<file path="config.mk">
export PLATFORM = asap7
export DESIGN_NAME = phase_freq_detector
export DESIGN_NICKNAME = d
export VERILOG_FILES = /design/src/rtl/phase_freq_detector.sv
export SDC_FILE = /design/constraint.sdc
export NUM_CORES = 1
export LEC_CHECK = 0
export BUFFER_PORTS_ARGS = -buffer_cell BUFx3_ASAP7_75t_R
export CORE_AREA = 1 1 10 10.2
export CORNER = TC
export CTS_CLUSTER_DIAMETER = 8
export DETAILED_ROUTE_END_ITERATION = 10
export DIE_AREA = 0 0 11 11.2
export PLACE_DENSITY = 0.69
export SETUP_SLACK_MARGIN = 15.0
export SLEW_MARGIN = 20
export SYNTH_ARGS = -nofsm -noshare
export SYNTH_HDL_FRONTEND = slang
export SYNTH_SLANG_ARGS = --single-unit
</file>
<file path="constraint.sdc">
# times in ps, capacitances in fF
create_clock -name clk_i -period 690 [get_ports clk_i]
set_input_delay 34.5 -clock clk_i [delete_from_list [all_inputs] [get_ports clk_i]]
set_output_delay 34.5 -clock clk_i [all_outputs]
set_load 10 [all_outputs]
</file>
<file path="src/rtl/phase_freq_detector.sv">
// Phase/frequency detector: synchronizes ref/fb, measures rising-edge separation in clk_i
// cycles, and drives up/dn levels, a signed saturating error word and a slip strobe.
module phase_freq_detector #(
    parameter int unsigned SYNC_STAGES = 2,
    parameter int unsigned CNT_W       = 16
) (
    input  logic             clk_i,
    input  logic             reset_i,
    input  logic             enable_i,
    input  logic             ref_i,
    input  logic             fb_i,
    output logic             up_o,
    output logic             dn_o,
    output logic [CNT_W-1:0] err_o,
    output logic             err_valid_o,
    output logic             slip_o
);

    localparam int unsigned MAG_W = CNT_W - 1;
    localparam logic [MAG_W-1:0] CNT_MAX = '1;

    typedef enum logic [1:0] {
        IDLE     = 2'd0,
        REF_LEAD = 2'd1,
        FB_LEAD  = 2'd2
    } state_e;

    state_e                 state_q;
    logic [SYNC_STAGES-1:0] ref_sync_q;
    logic [SYNC_STAGES-1:0] fb_sync_q;
    logic                   ref_prev_q;
    logic                   fb_prev_q;
    logic [MAG_W-1:0]       cnt_q;
    logic [CNT_W-1:0]       err_q;
    logic                   err_valid_q;
    logic                   slip_q;

    logic                   r_ev;
    logic                   f_ev;
    logic [MAG_W-1:0]       cnt_sat_d;
    logic [CNT_W-1:0]       err_pos_d;
    logic [CNT_W-1:0]       err_neg_d;

    // Synchronizers and edge registers run regardless of enable so re-enable sees no stale edge.
    always_ff @(posedge clk_i or negedge reset_i) begin
        if (!reset_i) begin
            ref_sync_q <= '0;
            fb_sync_q  <= '0;
            ref_prev_q <= 1'b0;
            fb_prev_q  <= 1'b0;
        end else begin
            ref_sync_q <= {ref_sync_q[SYNC_STAGES-2:0], ref_i};
            fb_sync_q  <= {fb_sync_q[SYNC_STAGES-2:0], fb_i};
            ref_prev_q <= ref_sync_q[SYNC_STAGES-1];
            fb_prev_q  <= fb_sync_q[SYNC_STAGES-1];
        end
    end

    assign r_ev = ref_sync_q[SYNC_STAGES-1] & ~ref_prev_q;
    assign f_ev = fb_sync_q[SYNC_STAGES-1] & ~fb_prev_q;

    assign cnt_sat_d = (cnt_q == CNT_MAX) ? cnt_q : cnt_q + MAG_W'(1);
    assign err_pos_d = {1'b0, cnt_q};
    assign err_neg_d = CNT_W'(0) - {1'b0, cnt_q};

    // Measurement FSM; strobes default low every cycle.
    always_ff @(posedge clk_i or negedge reset_i) begin
        if (!reset_i) begin
            state_q     <= IDLE;
            cnt_q       <= '0;
            err_q       <= '0;
            err_valid_q <= 1'b0;
            slip_q      <= 1'b0;
        end else begin
            err_valid_q <= 1'b0;
            slip_q      <= 1'b0;
            if (!enable_i) begin
                state_q <= IDLE;
                cnt_q   <= '0;
            end else begin
                case (state_q)
                    IDLE: begin
                        if (r_ev && f_ev) begin
                            err_q       <= '0;
                            err_valid_q <= 1'b1;
                        end else if (r_ev) begin
                            state_q <= REF_LEAD;
                            cnt_q   <= MAG_W'(1);
                        end else if (f_ev) begin
                            state_q <= FB_LEAD;
                            cnt_q   <= MAG_W'(1);
                        end
                    end
                    REF_LEAD: begin
                        if (f_ev) begin
                            err_q       <= err_pos_d;
                            err_valid_q <= 1'b1;
                            if (r_ev) begin
                                cnt_q <= MAG_W'(1);
                            end else begin
                                state_q <= IDLE;
                                cnt_q   <= '0;
                            end
                        end else begin
                            cnt_q  <= cnt_sat_d;
                            slip_q <= r_ev;
                        end
                    end
                    FB_LEAD: begin
                        if (r_ev) begin
                            err_q       <= err_neg_d;
                            err_valid_q <= 1'b1;
                            if (f_ev) begin
                                cnt_q <= MAG_W'(1);
                            end else begin
                                state_q <= IDLE;
                                cnt_q   <= '0;
                            end
                        end else begin
                            cnt_q  <= cnt_sat_d;
                            slip_q <= f_ev;
                        end
                    end
                    default: begin
                        state_q <= IDLE;
                        cnt_q   <= '0;
                    end
                endcase
            end
        end
    end

    assign up_o        = (state_q == REF_LEAD);
    assign dn_o        = (state_q == FB_LEAD);
    assign err_o       = err_q;
    assign err_valid_o = err_valid_q;
    assign slip_o      = slip_q;

endmodule

</file>
* After elaboration in Yosys (flattened, before gate mapping)
Index checks and enable logic that the tools add are counted.
Widths: inputs -> output; s select.
** Storage, ports and cells
- Flip-flop bits (word level) :: 41
- Logic and storage cells :: 65
** Cells by class
- $add $sub $neg :: 2
- Equal/unequal tests :: 12
- Multiplexer cells :: 32
- Bitwise operators :: 4
- Reduce and logical (&&, ||, !) cells :: 6
** Operators by type and width (count)
- $mux 15 :: 7
- $mux 16 :: 3
- $pmux 16 s3 :: 1
- $pmux 15 s3 :: 1
- $mux 2 :: 8
- $sub 1x15->16 const A :: 1
- $add 15x1->15 const B :: 1
- $eq 15x15->1 const B :: 1
- $mux 1 :: 9
- $ne 3x3->1 const B :: 3
- $ne 3x2->1 const B :: 2
- $pmux 2 s3 :: 1
- $reduce_and 6->1 :: 1
- $reduce_and 5->1 :: 1
- $ne 2x1->1 const B :: 2
- $ne 4x4->1 const B :: 1
- $pmux 1 s3 :: 1
- $reduce_bool 3->1 :: 1
- $and 1x1->1 :: 2
- $eq 2x1->1 const B :: 1
- $eq 2x2->1 const B :: 1
- $logic_not 2->1 :: 1
- $ne 2x2->1 const B :: 1
- $not 1->1 :: 2
- 3 further kinds :: 3

* Logic depth before layout (Yosys ltp)
- Depth after elaboration :: 7
- Depth in mapped cells :: 9
- Gate-level depth less buffers :: 7

* Least setup slack after synthesis
No wires, ideal clock.
- Path kind :: register to register
- Start point :: register cnt_q[3]
- End point :: register err_q[9] (netlist: err_o[9])
- Library setup time :: 26.8 ps
- Arrival :: 247.2 ps
- Slack :: 416.0 ps
- Cell stages (with the launch flop) :: 8
- Buffers on the path :: 2
- Clock period less this slack :: 274.0 ps
- Cells stage by stage :: DFFASRHQNx1 -> BUFx4f -> AND5x2 -> BUFx3 -> AND5x1 -> AOI21x1 -> OA21x2 -> OAI22x1
** Between the ends
- Longest elaborated chain between the ends :: 3
** RTL lines
- start: declaration :: line 33 : logic [MAG_W-1:0] cnt_q;
- start signal: assignment :: line 105 : cnt_q <= cnt_sat_d;
- start signal: assignment :: line 120 : cnt_q <= cnt_sat_d;
- $sub 1x15->16 :: line 64 : assign err_neg_d = CNT_W'(0) - {1'b0, cnt_q};
- $mux 16 :: line 110 : if (r_ev) begin
- $pmux 16 s3 :: line 81 : case (state_q)
- end signal: assignment :: line 96 : err_q <= err_pos_d;
- end signal: assignment :: line 111 : err_q <= err_neg_d;
- end: declaration :: line 34 : logic [CNT_W-1:0] err_q;
No other way between the ends. The select of a mux whose other input is x is not followed.
A chain may end at the register's enable or synchronous reset.

* Worst setup path in the final report
- Start point :: register state_q[1]
- End point :: output dn_o
** Between the ends
- Longest elaborated chain between the ends :: 1
** RTL lines
- start: declaration :: line 28 : state_e state_q;
- start signal: assignment :: line 69 : state_q <= IDLE;
- start signal: assignment :: line 78 : state_q <= IDLE;
- start signal: assignment :: line 87 : state_q <= REF_LEAD;
- $eq 2x2->1 :: line 134 : assign dn_o = (state_q == FB_LEAD);
- end: declaration :: line 13 : output logic dn_o,
No other way between the ends.

==> results.toml <==
[drt]
initialDrtViolationCount = 76
wire_per_inst_um = 1.78
wl_m2_um = 281
viasPerCell = 6.84
first_pass_iters = 2
route.m4.wl_um = 66
finalWirelength_um = 712
num_vias = 2728
drt.antenna.violating_nets = 0
post-route-drc-count = 0
dr_wl_m3_um = 349

[clock_tree]
clk_path_buf_depth = 2
cts_tree = "built"
cts_buffers = 5
clock-sinks = 41
htreeDepth = 2
clk_latency_ps = 54
clk_pin_slew_ps = 37
root_buffer = "BUFx2"

[yosys]
synth_common_cells = "DFFASRHQNx1, INVx1, AO21x1, OR3x1, OA211x2"
synthTopCellsByArea = "DFFASRHQNx1, OA211x2, AO21x1, INVx1, AOI21x1"
syn-instance-count = 271
yosys_register_bits = 41
syn_avg_cell_area_um2 = 0.143
ys.flop_type = "DFFASRHQNx1"
synth_most_common_cell = "DFFASRHQNx1"
yosysTopAreaCellShare = 0.401
synth_area_leader_cell = "DFFASRHQNx1"
yosys_warnings = 1
synth.distinct_cells = 43
async_reset_ff_frac = 1.00
synthesis.area_um2 = 38.7
synth-seq-area-share = 0.401

[run]
drv_cap = 0

[place]
preCtsSetupSlack_ps = 350
post-dp-hpwl_um = 536
gp_congestion = 0.586
portBuffers = 24

[sta]
rsz0062_at_grt = "false"
final_max_slew_viol_count = 0
fin_crit_sh = 0.531
layout_setup_ws_ps = 324
hold_violations = 0
slew_headroom = 0.570
fin_skew_ps = 5.19
layout_min_cycle_time_ps = 366
setup_viol = 0
max_freq_mhz = 2730
setup_tns_ps = 0
tightest_slew_ps = 138

[power]
peakVddDrop_mv = 1.35
pwr_density_cell_mw_per_mm2 = 3600
p_leak_uw = 0.0309

[cells_and_area]
antennaDiodeCount = 0
layout-drive-gt1-share = 0.294
final_core_util = 0.551
nFillCells = 449
syn_to_final_growth_pct = 13.7
seq_area_um2 = 15.5
multi_input_area_um2 = 19.5
fin_nets = 337

[die]
start_util = 0.485
coreArea_um2 = 79.9
die_w_um = 11
dieArea_um2 = 123
io_pins = 25
fp.dieH_um = 11.2
num_rows = 33

[grt]
grt_pass1_vias = 2369
grt_usage = 0.0738
grt_max_degree = 42
grt_pass1_wl_um = 1180
gr-total-overflow = 0

[setup_path]
cp-start-kind = "flip-flop"
critical_path.max_fanout = 16
worstSetupPathType = "reg2out"
crit_arrival_ps = 332
crit_path_end_kind = "output pin"
critPathRequiredTime_ps = 656

[run_status]
status = "finished, final reports clean"

[min_path]
hp-class = "in2reg"
[cells by family after synthesis]
kind of cell / count (synthesis) / synth area share
AO/OA/AOI/OAI: 90 / 0.290
XOR/XNOR: 1 / 0.00414
flip-flops: 41 / 0.401
AND/OR/NAND/NOR: 79 / 0.210
buffers and inverters: 59 / 0.0930
other: 1 / 0.00113
[area by class of cell]
type / count / area share
clock buffer: 7 / 0.0139
clock inverter: 1 / 0.00166
inverter: 43 / 0.0454
multi-input combinational: 170 / 0.444
sequential: 41 / 0.353
tap: 66 / 0.0437
tie: 41 / 0.0407
timing repair buffer: 30 / 0.0576
[registers in the layout (all words and copies together), names as in the netlist]
register / flops
cnt_q: 15
ref_prev_q: 1
slip_o: 1
ref_sync_q: 2
state_q: 2
fb_prev_q: 1
err_o: 16
fb_sync_q: 2
err_valid_o: 1
[report_power, final]
group          switching [µW]  total [µW]  internal (µW)
clock network            22.2        36.4           14.2
registers                6.08        61.0           54.9
logic                    40.3        61.2           20.9
[stage by stage]
step,instances,hold WS (ps),cell area (µm²),total power (µW)
6_report,399,5.74,44.0,159
4_1_cts,398,3.43,43.9,160
3_5_place_dp,385,38.6,42.9,124
2_1_floorplan,311,13.3,40.5,112
3_3_place_gp,385,38.6,42.9,123
5_1_grt,399,0.609,44.0,165
[worst paths after layout]
| path | startpoint | slack [ps] | endpoint | depth (start not counted) |
|---|---|---|---|---|
| worst max-delay path | state_q[1] | 324 | dn_o | 4 |
| worst min-delay path | fb_i | 6 | fb_sync_q[0] | 3 |
| worst max register to register | state_q[0] | 345 | err_o[1] | 7 |
| worst min register to register | fb_sync_q[0] | 44 | fb_sync_q[1] | 1 |
| max in group asynchronous | reset_i | 651 | err_o[8] | 2 |
| min in group asynchronous | reset_i | 7 | cnt_q[12] | 2 |
[timing repair]
action,4_1_cts,5_1_grt
hold buffers,5,1
resized for setup,0,0
setup buffers,0,0
hold endpoints to repair,43,1
[per-layer routing]
layer / global-route usage / part of all wire / up-vias
M7: 0 / 0 / -
M6: 0 / 0 / 0
M5: 0.0165 / 0.020 / 0
M4: 0.0182 / 0.093 / 18
M3: 0.146 / 0.49 / 149
M2: 0.179 / 0.39 / 1521
M1: - / - / 1040
[placed cells by master (no fill, tap or decap), types with 9 or more instances in the layout]
| cell type | n |
|---|---|
| AND2x2 | 9 |
| DFFASRHQNx1 | 41 |
| AO21x1 | 19 |
| BUFx2 | 12 |
| OA21x2 | 9 |
| AOI21x1 | 14 |
| OA211x2 | 15 |
| INVx1 | 38 |
| TIEHIx1 | 41 |
| OR3x1 | 17 |
| AND3x1 | 10 |
| BUFx3 | 24 |
[worst max-delay path: stages, from the launching register on]
cell         delay [ps]
DFFASRHQNx1          95
INVx4                29
NAND2x2              23
INVx1                75
BUFx3                52
Power figures use the tool's default switching activity.
